<file path="config.mk">
export PLATFORM = asap7
export DESIGN_NAME = mem_port_arbiter
export DESIGN_NICKNAME = d
export VERILOG_FILES = /design/src/rtl/mem_port_arbiter.sv
export SDC_FILE = /design/constraint.sdc
export NUM_CORES = 1
export LEC_CHECK = 0
export ABC_AREA = 1
export BUFFER_PORTS_ARGS = -buffer_cell BUFx2_ASAP7_75t_R
export CAP_MARGIN = 20
export CORE_MARGIN = 1
export CORE_UTILIZATION = 50
export CORNER = BC
export DETAILED_ROUTE_END_ITERATION = 16
export PLACE_DENSITY = 0.92
export SLEW_MARGIN = 20
export SYNTH_ARGS = -nofsm -noshare
export SYNTH_HDL_FRONTEND = slang
export SYNTH_SLANG_ARGS = --single-unit
</file>
<file path="constraint.sdc">
# times in ps, capacitances in fF
create_clock -name clk -period 200 [get_ports clk]
set_input_delay 40 -clock clk [delete_from_list [all_inputs] [get_ports clk]]
set_output_delay 40 -clock clk [all_outputs]
set_load 5 [all_outputs]
</file>
<file path="src/rtl/mem_port_arbiter.sv">
// Round-robin arbiter that multiplexes NUM_PORTS memory clients onto one shared memory port,
// with one transaction in flight, registered request capture and a hung-transaction watchdog.
module mem_port_arbiter #(
  parameter int NUM_PORTS      = 2,
  parameter int ADDR_WIDTH     = 16,
  parameter int DATA_WIDTH     = 16,
  parameter int MASK_WIDTH     = 2,
  parameter int TIMEOUT_CYCLES = 255
) (
  input  logic                             clk,
  input  logic                             reset,
  input  logic [NUM_PORTS-1:0]             req_read,
  input  logic [NUM_PORTS-1:0]             req_write,
  input  logic [NUM_PORTS*ADDR_WIDTH-1:0]  req_address,
  input  logic [NUM_PORTS*DATA_WIDTH-1:0]  req_wdata,
  input  logic [NUM_PORTS*MASK_WIDTH-1:0]  req_byte_enable,
  output logic [NUM_PORTS-1:0]             req_resp,
  output logic [NUM_PORTS-1:0]             req_err,
  output logic [DATA_WIDTH-1:0]            req_rdata,
  output logic                             mem_read,
  output logic                             mem_write,
  output logic [ADDR_WIDTH-1:0]            mem_address,
  output logic [DATA_WIDTH-1:0]            mem_wdata,
  output logic [MASK_WIDTH-1:0]            mem_byte_enable,
  input  logic                             mem_resp,
  input  logic [DATA_WIDTH-1:0]            mem_rdata,
  output logic                             timeout_flag
);

  localparam int              GW          = (NUM_PORTS > 1) ? $clog2(NUM_PORTS) : 1;
  localparam int              CW          = (TIMEOUT_CYCLES > 1) ? $clog2(TIMEOUT_CYCLES + 1) : 1;
  localparam bit              WDOG_EN     = (TIMEOUT_CYCLES != 0);
  localparam logic [CW-1:0]   TIMEOUT_VAL = CW'(TIMEOUT_CYCLES);
  localparam logic [GW-1:0]   LAST_PORT   = GW'(NUM_PORTS - 1);
  localparam logic [GW:0]     NP_EXT      = (GW+1)'(NUM_PORTS);

  typedef enum logic {ST_IDLE, ST_BUSY} state_t;

  state_t                 state_q, state_d;
  logic [GW-1:0]          grant_q;
  logic [ADDR_WIDTH-1:0]  addr_q;
  logic [DATA_WIDTH-1:0]  wdata_q;
  logic [MASK_WIDTH-1:0]  be_q;
  logic                   op_write_q;
  logic [CW-1:0]          count_q, count_d;
  logic                   timeout_flag_q;

  logic [ADDR_WIDTH-1:0]  port_addr  [NUM_PORTS];
  logic [DATA_WIDTH-1:0]  port_wdata [NUM_PORTS];
  logic [MASK_WIDTH-1:0]  port_be    [NUM_PORTS];
  logic [NUM_PORTS-1:0]   pending;
  logic                   any_pending;
  logic                   capture;
  logic                   timeout_hit;
  logic [GW-1:0]          sel_port;
  logic [GW:0]            rr_sum;

  for (genvar gi = 0; gi < NUM_PORTS; gi++) begin : g_port
    assign port_addr[gi]  = req_address[gi*ADDR_WIDTH +: ADDR_WIDTH];
    assign port_wdata[gi] = req_wdata[gi*DATA_WIDTH +: DATA_WIDTH];
    assign port_be[gi]    = req_byte_enable[gi*MASK_WIDTH +: MASK_WIDTH];
    assign pending[gi]    = req_read[gi] | req_write[gi];
  end

  assign any_pending = |pending;
  assign capture     = (state_q == ST_IDLE) && any_pending;
  assign timeout_hit = WDOG_EN && (count_q == TIMEOUT_VAL);

  // Scan from the farthest offset down so the nearest pending port after grant_q wins.
  always_comb begin
    sel_port = grant_q;
    rr_sum   = '0;
    for (int off = NUM_PORTS; off >= 1; off--) begin
      rr_sum = {1'b0, grant_q} + (GW+1)'(off);
      if (rr_sum >= NP_EXT) begin
        rr_sum = rr_sum - NP_EXT;
      end
      if (pending[rr_sum[GW-1:0]]) begin
        sel_port = rr_sum[GW-1:0];
      end
    end
  end

  always_ff @(posedge clk) begin
    if (reset) begin
      state_q <= ST_IDLE;
    end else begin
      state_q <= state_d;
    end
  end

  always_comb begin
    state_d = state_q;
    case (state_q)
      ST_IDLE: if (any_pending) state_d = ST_BUSY;
      ST_BUSY: if (mem_resp || timeout_hit) state_d = ST_IDLE;
      default: state_d = ST_IDLE;
    endcase
  end

  // A response in the timeout cycle wins, so the error pulse is gated by !mem_resp.
  always_comb begin
    mem_read  = 1'b0;
    mem_write = 1'b0;
    req_resp  = '0;
    req_err   = '0;
    if (state_q == ST_BUSY) begin
      mem_read  = ~op_write_q;
      mem_write = op_write_q;
      if (mem_resp) begin
        req_resp[grant_q] = 1'b1;
      end else if (timeout_hit) begin
        req_err[grant_q] = 1'b1;
      end
    end
  end

  always_comb begin
    count_d = count_q;
    if (capture) begin
      count_d = '0;
    end else if (state_q == ST_BUSY && !mem_resp && !timeout_hit && WDOG_EN) begin
      count_d = count_q + CW'(1);
    end
  end

  // grant_q doubles as last_grant: it only changes on capture, so it names the in-flight port.
  always_ff @(posedge clk) begin
    if (reset) begin
      grant_q        <= LAST_PORT;
      addr_q         <= '0;
      wdata_q        <= '0;
      be_q           <= '0;
      op_write_q     <= 1'b0;
      count_q        <= '0;
      timeout_flag_q <= 1'b0;
    end else begin
      count_q <= count_d;
      if (capture) begin
        grant_q    <= sel_port;
        addr_q     <= port_addr[sel_port];
        wdata_q    <= port_wdata[sel_port];
        be_q       <= port_be[sel_port];
        op_write_q <= req_write[sel_port];
      end
      if (state_q == ST_BUSY && !mem_resp && timeout_hit) begin
        timeout_flag_q <= 1'b1;
      end
    end
  end

  assign mem_address     = addr_q;
  assign mem_wdata       = wdata_q;
  assign mem_byte_enable = be_q;
  assign req_rdata       = mem_rdata;
  assign timeout_flag    = timeout_flag_q;

endmodule

</file>
=== Word level (Yosys, flattened, before mapping) ===
Cells that the tools add are included.

* Register bits after elaboration: 46
* Input port bits: 91
* Output and inout port bits: 57
* Logic and storage cells: 68

* Add/subtract/negate cells: 5
* Magnitude comparators: 8
* Equality and inequality tests: 1
* Multiplexer cells: 31
* Bitwise logic cells: 5
* Reduce and logical (&&, ||, !) cells: 10

{| class="wikitable"
|+ Operators with widths
! operator !! count
|-
| $mux 16 || 6
|-
| $mux 2 || 8
|-
| $mux 1 || 15
|-
| $add 8x1->8 const B || 1
|-
| $eq 8x8->1 const B || 1
|-
| $lt 1x2->1 const B || 4
|-
| $ge 2x2->1 const B || 3
|-
| $logic_and 1x1->1 || 5
|-
| $reduce_or 2->1 || 2
|-
| $add 1x1->2 const B || 1
|-
| $add 1x2->2 const B || 1
|-
| $logic_not 1->1 || 2
|-
| $not 1->1 || 2
|-
| $not 1->2 || 1
|-
| $or 1x1->1 || 2
|-
| $pmux 1 s2 || 1
|-
| $sub 1x1->1 const B || 2
|-
| $demux 1 s1 || 1
|-
| $ge 1x1->1 const B || 1
|-
| $logic_or 1x1->1 || 1
|}

=== Depth between registers and ports, before layout ===
Gate-level depths: netlist of run 1.

* Depth in word-level cells: 11
* Gate-level depth with buffers: 7
* Depth with buffers taken out: 7

=== Least setup slack after synthesis of run 1 ===
No wires, ideal clock.

* Path kind: register -> output
* From: register count_q[0]
* To: output port req_err[0]
* Arrival time: 134.4 ps
* Required time: 160.0 ps
* Path slack: 25.6 ps
* Stages on the path, launching flop included: 5
* Path buffers: 0
* Cells stage by stage: DFFHQNx1 > NOR2x2 > NAND2x2 > OR4x1 > NOR2x1

* Longest elaborated chain between the ends: 4

{| class="wikitable"
|+ RTL lines
! item !! RTL line !! RTL
|-
| start: declaration || 45 || <nowiki>logic [CW-1:0] count_q, count_d;</nowiki>
|-
| start signal: assignment || 138 || <nowiki>count_q <= count_d;</nowiki>
|-
| $eq 8x8->1 || 67 || <nowiki>assign timeout_hit = WDOG_EN && (count_q == TIMEOUT_VAL);</nowiki>
|-
| $mux 2 || 112 || <nowiki>end else if (timeout_hit) begin</nowiki>
|-
| $mux 2 || 110 || <nowiki>if (mem_resp) begin</nowiki>
|-
| $mux 2 || 107 || <nowiki>if (state_q == ST_BUSY) begin</nowiki>
|-
| end: declaration || 18 || <nowiki>output logic [NUM_PORTS-1:0] req_err,</nowiki>
|}

Every way passes these cells.

=== Final worst setup path of run 1 ===
* From: register count_q[1]
* To: output port req_err[0]

The elaborated chain is that of the path after synthesis.

==> impl_results.md, run 1 <==
- Min Hold Slack: between 9 and 10 ps
- Slew HR: 73.2%
- Post-place setup slack: ~11 ps
- Routability congestion estimate: approximately 0.56
- Final core area utilization: between 60% and 70%
- Distinct cell type count of the synthesized netlist: 24
- Clock Latency Late Sink: 40 ps
- Critical Path RT: between 150 and 200 ps
- Final wirelength: a little under 900 um
- Die area: about 130 um2
- Synth area leader: DFFHQNx1
- Area delta synth->final: 22.3%
- Reg power frac: ~43%
- Root buf cell: BUFx2
- Final worst setup slack: -13.5 ps
- Critical Path Sink Type: output pin
- Leakage Power: 34.9 nW
- Clock skew: roughly 2.8 ps
- Synth Net Count: 487
- Total power: approximately 0.96 mW
- Fin Setup TNS: -26.5 ps
- Core area: between 80 and 90 um2
- M3 Wirelength: 458 um
- Period utilization: 107%
- Hold endpoint: timeout_flag
- Max-cap viol count: 0
- Iter 0 DRT Violations: 36
- Cell Count, Final, Fillers Out: slightly below 600
- Sw frac: about 39%
- Largest net degree at the start of global routing: 35
- Switching pwr: 0.376 mW
- Worst hold start: reset
- Number of global-route vias before repair: ~3500
- Layout Nets: approximately 600
- Row cnt: 35
- Clock power frac: 16.4%
- Vias per cell: 5.77
- Max FO, Critical Path: 3
- Wl on M2: 281 um
- CTS tree: done
- Top Ports: between 100 and 150
- Setup slack, reg-to-reg: 17 ps
- # DRC: 0
- Initial Util: approximately half
- Die H: between 10 and 15 um
- Max rail drop VDD: 0.00420 V
- First-pass GRT wire length: 1.51 mm
- Dpl cells: 560
- Final instance area: ~56 um2
- Period minus WS final: approximately 210 ps
- Worst reg2reg path endpoint: count_q[4]
- Fraction of layout cells with a size suffix above 1: a little under two fifths
- Slew Viols, Final: 0
- Ant. Diodes: 0
- Outcome: finished with violations
- Critical path arrival: roughly 170 ps
- Final hold violations: 0
- Via count: ~3300
- PwrDens: between 15000 and 20000 mW/mm2
- Largest cells by area after synthesis: DFFHQNx1 (29%), OAI21x1 (19%), NAND2x2 (11%)
- Yosys warning total: 1
- Post-Syn Instances: 396
- Post-Syn Area: roughly 46 um2
- CTS H-tree lvls: 2
- Hold Path Class: input pin to register
- Hold path cells: 2
- Nature of the critical path startpoint: register
- Unrepaired setup endpoints after global routing: yes
- Worst-margin pin slew: ~86 ps
- I/O Buffers: 115
- Max Root-Sink Buffers: 2
- Share of power burned in combinational logic: 40.9%
- Worst reg2reg path depth: 8
- Gr ovfl total: 0
- Violated checks: negative setup slack
- Num CTS Buffers: 5
- GR Util All Layers: ~8.5%
- Reg-to-Reg Start: count_q[1]
- Seq cells post-synth: 46
- Clock transition at path regs: 29 ps
- Wire per inst: around 1.6 um
- Placed Area: ~55 um2
- Die W: ~12 um
- Avg Cell Area, Syn: around 0.12 um2
- Sequential-to-total area share from yosys stat: between 20 and 30%
- Final HPWL DP: 726 um
- DR pass1 iterations: 2
- Final setup violation count: 2
- Share of the synthesized area in the top cell type: a little under 30%
- Num Clock Sinks: 46
- Crit path kind: register to output pin
- Cell-internal power: slightly below 0.6 mW
- Post-route ant nets: 0
- Fmax: about 4.7 GHz
- M4 Wirelength: between 80 and 90 um
==> placed cells by master, fill, tap and decap left out, types with 2 or more instances in the layout <==
master / instances
DFFHQNx1: 44
INVx3: 2
NOR2x1: 47
AOI21x1: 9
OAI21x1: 76
BUFx3: 18
BUFx2: 120
NAND2x2: 33
INVx1: 84
NAND2x1: 45
DFFHQNx2: 2
AND3x1: 2
NOR2x2: 6
BUFx6f: 7
OR2x2: 2
OR4x1: 2
==> synth_stat cells <==
| cell type | instances |
|---|---|
| INVx1 | 84 |
| AND3x1 | 2 |
| NAND2x2 | 33 |
| BUFx12f | 3 |
| NAND2x1 | 45 |
| XOR2x2 | 1 |
| NOR2x2 | 6 |
| DFFHQNx1 | 46 |
| BUFx6f | 1 |
| OR2x2 | 2 |
| OR4x1 | 2 |
| NAND3x1 | 1 |
| OAI21x1 | 76 |
| AO31x2 | 1 |
| AND2x2 | 1 |
| AOI22x1 | 1 |
| BUFx3 | 5 |
| NOR2x1 | 47 |
| INVx3 | 2 |
| AO21x1 | 1 |
| AND2x4 | 1 |
| AOI21x1 | 9 |
| BUFx2 | 25 |
| AND4x1 | 1 |
==> layout make-up <==
cell class | count | area [um2]
Inverter | 86 | 3.82
Fill cell | 469 | 33.8
Sequential cell | 46 | 13.4
Timing Repair Buffer | 138 | 10.8
Multi-Input combinational cell | 230 | 25.3
Clock buffer | 7 | 0.510
Tap cell | 70 | 2.04
==> logic make-up (layout without fill, tap and decap cells) <==
kind of cell	after synthesis	after routing	share of synthesized area (%)
AO/OA/AOI/OAI	88	88	22.7
XOR/XNOR	1	1	0.351
buffers and inverters	120	231	15.3
flip-flops	46	46	29.3
AND/OR/NAND/NOR	141	141	32.3
==> what timing repair did <==
| item | CTS | global route |
|---|---|---|
| pin swaps | 3 | 1 |
| hold buffers | 0 | 0 |
| gates resized for setup | 3 | 1 |
| setup endpoints to repair | 4 | 4 |
| setup buffers | 5 | 5 |
| gates cloned | 0 | 0 |
==> power by group through the flow <==
stage | Clock [mW] | Combinational, mW | Sequential (mW)
3_3_place_gp | 0 | 0.386 | 0.421
5_1_grt | 0.167 | 0.408 | 0.410
6_report | 0.157 | 0.391 | 0.408
2_1_floorplan | 0 | 0.318 | 0.419
4_1_cts | 0.160 | 0.390 | 0.408
3_5_place_dp | 0 | 0.389 | 0.421
==> worst max-delay path by stage <==
stage / slack (ps) / depth (start not counted) / to / startpoint
final: -14 / 5 / req_err[0] / count_q[1]
after global routing: -20 / 5 / req_err[1] / count_q[1]
after CTS: -14 / 5 / req_err[0] / count_q[1]
after detailed placement: 11 / 8 / mem_address[9] / req_write[0]
after global placement: 14 / 8 / mem_address[11] / req_write[0]
after floorplan: 26 / 4 / req_err[0] / count_q[0]
==> sequential cells by signal, summed over array words and instances (netlist names) <==
register,count
grant_q,1
mem_address,16
op_write_q,1
state_q,1
mem_byte_enable,2
timeout_flag,1
count_q,8
mem_wdata,16
==> worst max-delay path, stage by stage, from the launching register on <==
cell      delay (ps)
DFFHQNx1          49
NOR2x2            13
NAND2x2            8
OR4x1             34
NOR2x1            10
BUFx3             17
==> layer usage <==
layer	global-route usage, %	vias to the layer above
M7	0	-
M6	0.141	0
M5	3.39	6
M4	4.07	95
M3	18.7	179
M2	15.0	1660
M1	-	1387
(Power assumes the default switching activity.)
==> inputs of run 2 (changes only) <==
--- a/config.mk
+++ b/config.mk
@@ -9,10 +9,10 @@
 export BUFFER_PORTS_ARGS = -buffer_cell BUFx2_ASAP7_75t_R
 export CAP_MARGIN = 20
 export CORE_MARGIN = 1
-export CORE_UTILIZATION = 50
+export CORE_UTILIZATION = 35
 export CORNER = BC
 export DETAILED_ROUTE_END_ITERATION = 16
-export PLACE_DENSITY = 0.92
+export PLACE_DENSITY = 0.72
 export SLEW_MARGIN = 20
 export SYNTH_ARGS = -nofsm -noshare
 export SYNTH_HDL_FRONTEND = slang
==> impl_results.md, run 2 (synthesis gave the netlist of run 1 again) <==
- M3 Wirelength: 450 um (was 458 um)
- Nature of the critical path startpoint: register (unchanged)
- M4 Wirelength: 90 um (was 87 um)
- Period minus WS final: 214 ps (about the same)
- Outcome: finished with violations (unchanged)
- Layout Nets: 606 (was 598)
- Critical path arrival: 174 ps (about the same)
- Vias per cell: 5.60 (was 5.77)
- CTS H-tree lvls: 2 (unchanged)
- Slew HR: 76.9% (was 73.2%)
- Fraction of layout cells with a size suffix above 1: 39.3% (was 38.3%)
- Critical Path Sink Type: output pin (unchanged)
- Area delta synth->final: 26.5% (was 22.3%)
- Critical Path RT: 160 ps (about the same)
- Initial Util: 35.4% (was 50.9%)
- PwrDens: 17800 mW/mm2 (was 17100 mW/mm2)
- Final wirelength: 937 um (was 895 um)
- Core area: 129 um2 (was 89.8 um2)
- Filler instances: 673 (was 469)
- Via count: 3357 (was 3327)
- Top Ports: 148 (unchanged)
- Wire per inst: 1.56 um (was 1.55 um)
- Cell Count, Final, Fillers Out: 600 (was 577)
- Clock transition at path regs: 21 ps (was 29 ps)
- DR pass1 iterations: 3 (was 2)
- Hold Path Class: input pin to register (unchanged)
- Row cnt: 42 (was 35)
- First-pass GRT wire length: 1.55 mm (was 1.51 mm)
- Largest net degree at the start of global routing: 24 (was 35)
- Dpl cells: 580 (was 560)
- Die H: 13.4 um (was 11.6 um)
- Min Hold Slack: 8.07 ps (was 9.78 ps)
- Num CTS Buffers: 5 (unchanged)
- Fmax: 4.67 GHz (was 4.68 GHz)
- Final instance area: 57.9 um2 (was 56.0 um2)
- Wl on M2: 326 um (was 281 um)
- Violated checks: negative setup slack (unchanged)
- Final setup violation count: 2 (unchanged)
- Unrepaired setup endpoints after global routing: yes (unchanged)
- Clock skew: 1.88 ps (was 2.80 ps)
- Die W: 13.4 um (was 11.6 um)
- Max rail drop VDD: 0.00570 V (was 0.00420 V)
- Crit path kind: register to output pin (unchanged)
- Number of global-route vias before repair: 3603 (was 3489)
- Clock Latency Late Sink: 43 ps (was 40 ps)
- Routability congestion estimate: 0.523 (was 0.559)
- Final HPWL DP: 772 um (was 726 um)
- Die area: 180 um2 (was 134 um2)
- Max FO, Critical Path: 3 (unchanged)
- Leakage Power: 36.5 nW (was 34.9 nW)
- Max-cap viol count: 0 (unchanged)
- Root buf cell: BUFx4 (was BUFx2)
- Num Clock Sinks: 46 (unchanged)
- Max Root-Sink Buffers: 2 (unchanged)
- Period utilization: 107% (about the same)
- Worst-margin pin slew: 73.8 ps (was 85.8 ps)
- Cts hold-fix bufs: 0 (unchanged)
- # DRC: 0 (unchanged)
- Most frequent cells in the layout: BUFx2 (113), INVx1 (84), OAI21x1 (76) (was BUFx2 (120), INVx1 (84), OAI21x1 (76))
- Final hold violations: 0 (unchanged)
- Gr ovfl total: 0 (unchanged)
- Slew Viols, Final: 0 (unchanged)
- I/O Buffers: 115 (unchanged)
- CTS tree: done (unchanged)
- Final worst setup slack: -14.3 ps (was -13.5 ps)
- Ant. Diodes: 0 (unchanged)
- GR Util All Layers: 6.65% (was 8.49%)
- Iter 0 DRT Violations: 11 (was 36)
- Fin Setup TNS: -27.7 ps (was -26.5 ps)
- Placed Area: 55.9 um2 (was 54.5 um2)
- Post-route ant nets: 0 (unchanged)
- Commonest non-fill, non-tap cell in the layout: BUFx2 (unchanged)
-- run 2: cell count changes in the layout (fill, tap and decap cells not counted), sizes merged --
cell | previous run | this run
BUF | 145 | 154
-- run 2: report_power, final --
group	internal, mW	switching (mW)
logic	0.151	0.258
registers	0.394	0.0124
clock network	0.0963	0.118
-- run 2: layer usage --
layer / up-vias / part of all wire (%) / track usage [%]
M5: 4 / 7.3 / 2.88
M2: 1660 / 35 / 12.8
M3: 189 / 48 / 13.6
M4: 100 / 9.6 / 3.17
M7: - / 0 / 0
M6: 0 / 0 / 0.0712
M1: 1404 / - / -
-- run 2: path summary, 6_finish.rpt --
path / from / to / slack, ps / cells after the start
max: count_q[1] / req_err[1] / -14 / 5
min: req_wdata[11] / mem_wdata[11] / 8 / 3
max reg2reg: count_q[2] / count_q[4] / 20 / 8
min reg2reg: timeout_flag / timeout_flag / 37 / 1
-- run 2: per-stage QoR --
step           worst slack [ps]  utilization, %  power (mW)
2_1_floorplan              25.6               -       0.736
3_3_place_gp               13.5            43.3       0.824
3_5_place_dp               11.6            43.3       0.827
4_1_cts                   -14.4            44.5        1.03
5_1_grt                   -19.5            44.8        1.06
6_report                  -14.3            44.8        1.03
-- run 2: worst max-delay path, stage by stage, from the launching register on --
cell and delay [ps]:
DFFHQNx1 46, NOR2x2 14, NAND2x2 8, OR4x1 35, NOR2x1 10, BUFx3 18
-- run 2: cell type report --
class,count,area [um2],area share (%)
Timing Repair Buffer,146,12.0,20.7
Multi-Input combinational cell,230,25.3,43.7
Tap cell,84,2.45,4.23
Inverter,86,3.82,6.60
Sequential cell,46,13.4,23.2
Clock buffer,8,0.860,1.49
-- run 2: timing repair --
item	in CTS	in global routing
resized for setup	4	0
pin swaps	2	1
setup buffers	7	5
endpoints found under the setup margin	4	4
cloned	0	0
==> inputs of run 3 (changes only) <==
--- a/config.mk
+++ b/config.mk
@@ -12,7 +12,7 @@
 export CORE_UTILIZATION = 35
 export CORNER = BC
 export DETAILED_ROUTE_END_ITERATION = 16
-export PLACE_DENSITY = 0.72
+export PLACE_DENSITY = 0.74
 export SLEW_MARGIN = 20
 export SYNTH_ARGS = -nofsm -noshare
 export SYNTH_HDL_FRONTEND = slang
==> constraint.sdc (replaced) <==
# times in ps, capacitances in fF
create_clock -name clk -period 180 [get_ports clk]
set_input_delay 36 -clock clk [delete_from_list [all_inputs] [get_ports clk]]
set_output_delay 36 -clock clk [all_outputs]
set_load 5 [all_outputs]
==> impl_results.md, run 3 (synthesis gave the netlist of run 1 again) <==
- Area delta synth->final: 27.2% (was 26.5%)
- Setup slack, reg-to-reg: 5 ps (was 20 ps)
- Slew Viols, Final: 0 (unchanged)
- Num Clock Sinks: 46 (unchanged)
- Via count: 3374 (was 3357)
- M3 Wirelength: 438 um (was 450 um)
- Ant. Diodes: 0 (unchanged)
- Cell-internal power: 0.694 mW (was 0.641 mW)
- I/O Buffers: 115 (unchanged)
- Final setup violation count: 2 (unchanged)
- Critical Path RT: 144 ps (was 160 ps)
- Clock power frac: 19.7% (was 20.8%)
- Initial Util: 35.4% (unchanged)
- Top Ports: 148 (unchanged)
- Critical path arrival: 173 ps (was 174 ps)
- Max Root-Sink Buffers: 2 (unchanged)
- Max FO, Critical Path: 3 (unchanged)
- Min Hold Slack: 3.45 ps (was 8.07 ps)
- Period utilization: 116%
- Worst reg2reg path endpoint: count_q[5] (was count_q[4])
- Violated checks: negative setup slack (unchanged)
- Share of power burned in combinational logic: 40.5% (was 39.7%)
- Final wirelength: 943 um (was 937 um)
- Period minus WS final: between 200 and 250 ps
- Outcome: finished with violations (unchanged)
- Final HPWL DP: 779 um (was 772 um)
- Die H: 13.4 um (unchanged)
- Critical Path Sink Type: output pin (unchanged)
- Row cnt: 42 (unchanged)
- Number of global-route vias before repair: 3645 (was 3603)
- Commonest non-fill, non-tap cell in the layout: BUFx2 (unchanged)
- Wl on M2: 338 um (was 326 um)
- # DRC: 0 (unchanged)
- Reg power frac: 39.8% (was 39.5%)
- Filler instances: 683 (was 673)
- Sw frac: 38.7% (was 37.7%)
- Clock skew: 2.29 ps (was 1.88 ps)
- Layout Nets: 612 (was 606)
- Slew HR: 80.7% (was 76.9%)
- Fraction of layout cells with a size suffix above 1: 39.8% (was 39.3%)
- Core area: 129 um2 (unchanged)
- Final instance area: 58.2 um2 (was 57.9 um2)
- Worst-margin pin slew: 61.7 ps (was 73.8 ps)
- Clock Latency Late Sink: 43 ps (about the same)
- Wire per inst: 1.56 um (about the same)
- Placed Area: 56.5 um2 (was 55.9 um2)
- GR Util All Layers: 6.76% (was 6.65%)
- Die W: 13.4 um (unchanged)
- Slowest cell on crit path: DFFHQNx1 (unchanged)
- Reg-to-Reg Start: count_q[1] (was count_q[2])
- Num CTS Buffers: 5 (unchanged)
- CTS tree: done (unchanged)
- CTS H-tree lvls: 2 (unchanged)
- Crit path buffers/inverters: 1 (unchanged)
- Unrepaired setup endpoints after global routing: yes (unchanged)
- Final worst setup slack: -28.7 ps (was -14.3 ps)
- Routability congestion estimate: 0.534 (was 0.523)
- Crit path max-delay family: simple AND/OR/NAND/NOR gates (unchanged)
- Cts hold-fix bufs: 0 (unchanged)
- Crit path cell chain: NOR2x2, NAND2x2, OR4x1, NOR2x1, BUFx3 (unchanged)
- Die area: 180 um2 (unchanged)
- Final hold violations: 0 (unchanged)
- Max stage delay on crit path: 48 ps (was 46 ps)
- Fin Setup TNS: -57.0 ps (was -27.7 ps)
- M4 Wirelength: 89 um (was 90 um)
- PwrDens: 19400 mW/mm2 (was 17800 mW/mm2)
- First-pass GRT wire length: 1.58 mm (was 1.55 mm)
- DR pass1 iterations: 2 (was 3)
- Leakage Power: 36.8 nW (was 36.5 nW)
- Crit path kind: register to output pin (unchanged)
- Iter 0 DRT Violations: 28 (was 11)
- Switching pwr: 0.438 mW (was 0.388 mW)
- CP startpoint: count_q[1] (unchanged)
- Post-route ant nets: 0 (unchanged)
- Nature of the critical path startpoint: register (unchanged)
- Most frequent cells in the layout: BUFx2 (112), INVx1 (84), OAI21x1 (76) (was BUFx2 (113), INVx1 (84), OAI21x1 (76))
- Hold Path Class: input pin to register (unchanged)
- Gr ovfl total: 0 (unchanged)
- Vias per cell: 5.57 (was 5.60)
- Max rail drop VDD: 0.00643 V (was 0.00570 V)
- Clock transition at path regs: 21 ps (about the same)
- Worst hold start: reset (was req_wdata[11])
- Max-cap viol count: 0 (unchanged)
- Largest net degree at the start of global routing: 22 (was 24)
- Hold path cells: 2 (was 3)
- Root buf cell: BUFx4 (unchanged)
- Fmax: ~4.8 GHz
- Worst reg2reg path depth: 8 (unchanged)
- Hold endpoint: timeout_flag (was mem_wdata[11])
## run 3: power groups by stage
stage / logic, mW / clock network, mW / registers, mW
final: 0.459 / 0.223 / 0.450
after global routing: 0.480 / 0.239 / 0.452
after CTS: 0.464 / 0.229 / 0.450
after detailed placement: 0.457 / 0 / 0.467
after global placement: 0.453 / 0 / 0.466
after floorplan: 0.353 / 0 / 0.465
## run 3: worst max-delay path by stage
stage,to,slack [ps],cells after the start
after floorplan,req_err[0],10,4
final,req_err[0],-29,5
after CTS,req_err[0],-34,5
after detailed placement,mem_address[9],5,8
after global routing,req_err[0],-36,5
after global placement,mem_address[11],9,8
## run 3: through the flow
step / cells / setup WS (ps) / power (mW) / utilization, %
2_1_floorplan: 396 / 9.63 / 0.818 / -
3_3_place_gp: 588 / 8.64 / 0.920 / 43.7
3_5_place_dp: 588 / 5.33 / 0.923 / 43.7
4_1_cts: 604 / -33.5 / 1.14 / 44.9
5_1_grt: 606 / -35.9 / 1.17 / 45.1
6_report: 606 / -28.7 / 1.13 / 45.1
## run 3: timing repair
| item | 4_1_cts | 5_1_grt |
|---|---|---|
| gates resized for setup | 4 | 0 |
| pin swaps | 4 | 6 |
| hold endpoints to repair | 0 | 0 |
| endpoints found under the setup margin | 5 | 6 |
| setup buffers | 8 | 2 |
## run 3: layout make-up
class / count / area, um2 / share of cell area [%]
inverter: 86 / 3.82 / 6.56
clock buffer: 6 / 0.627 / 1.08
tap: 84 / 2.45 / 4.21
clock inverter: 2 / 0.146 / 0.250
sequential: 46 / 13.4 / 23.1
timing repair buffer: 152 / 12.4 / 21.3
multi-input combinational: 230 / 25.3 / 43.5
## run 3: routing by layer
layer / track usage, % / up-vias
M1: - / 1416
M2: 13.6 / 1676
M3: 13.3 / 179
M4: 3.08 / 95
M5: 3.13 / 8
M6: 0.142 / 0
M7: 0 / -
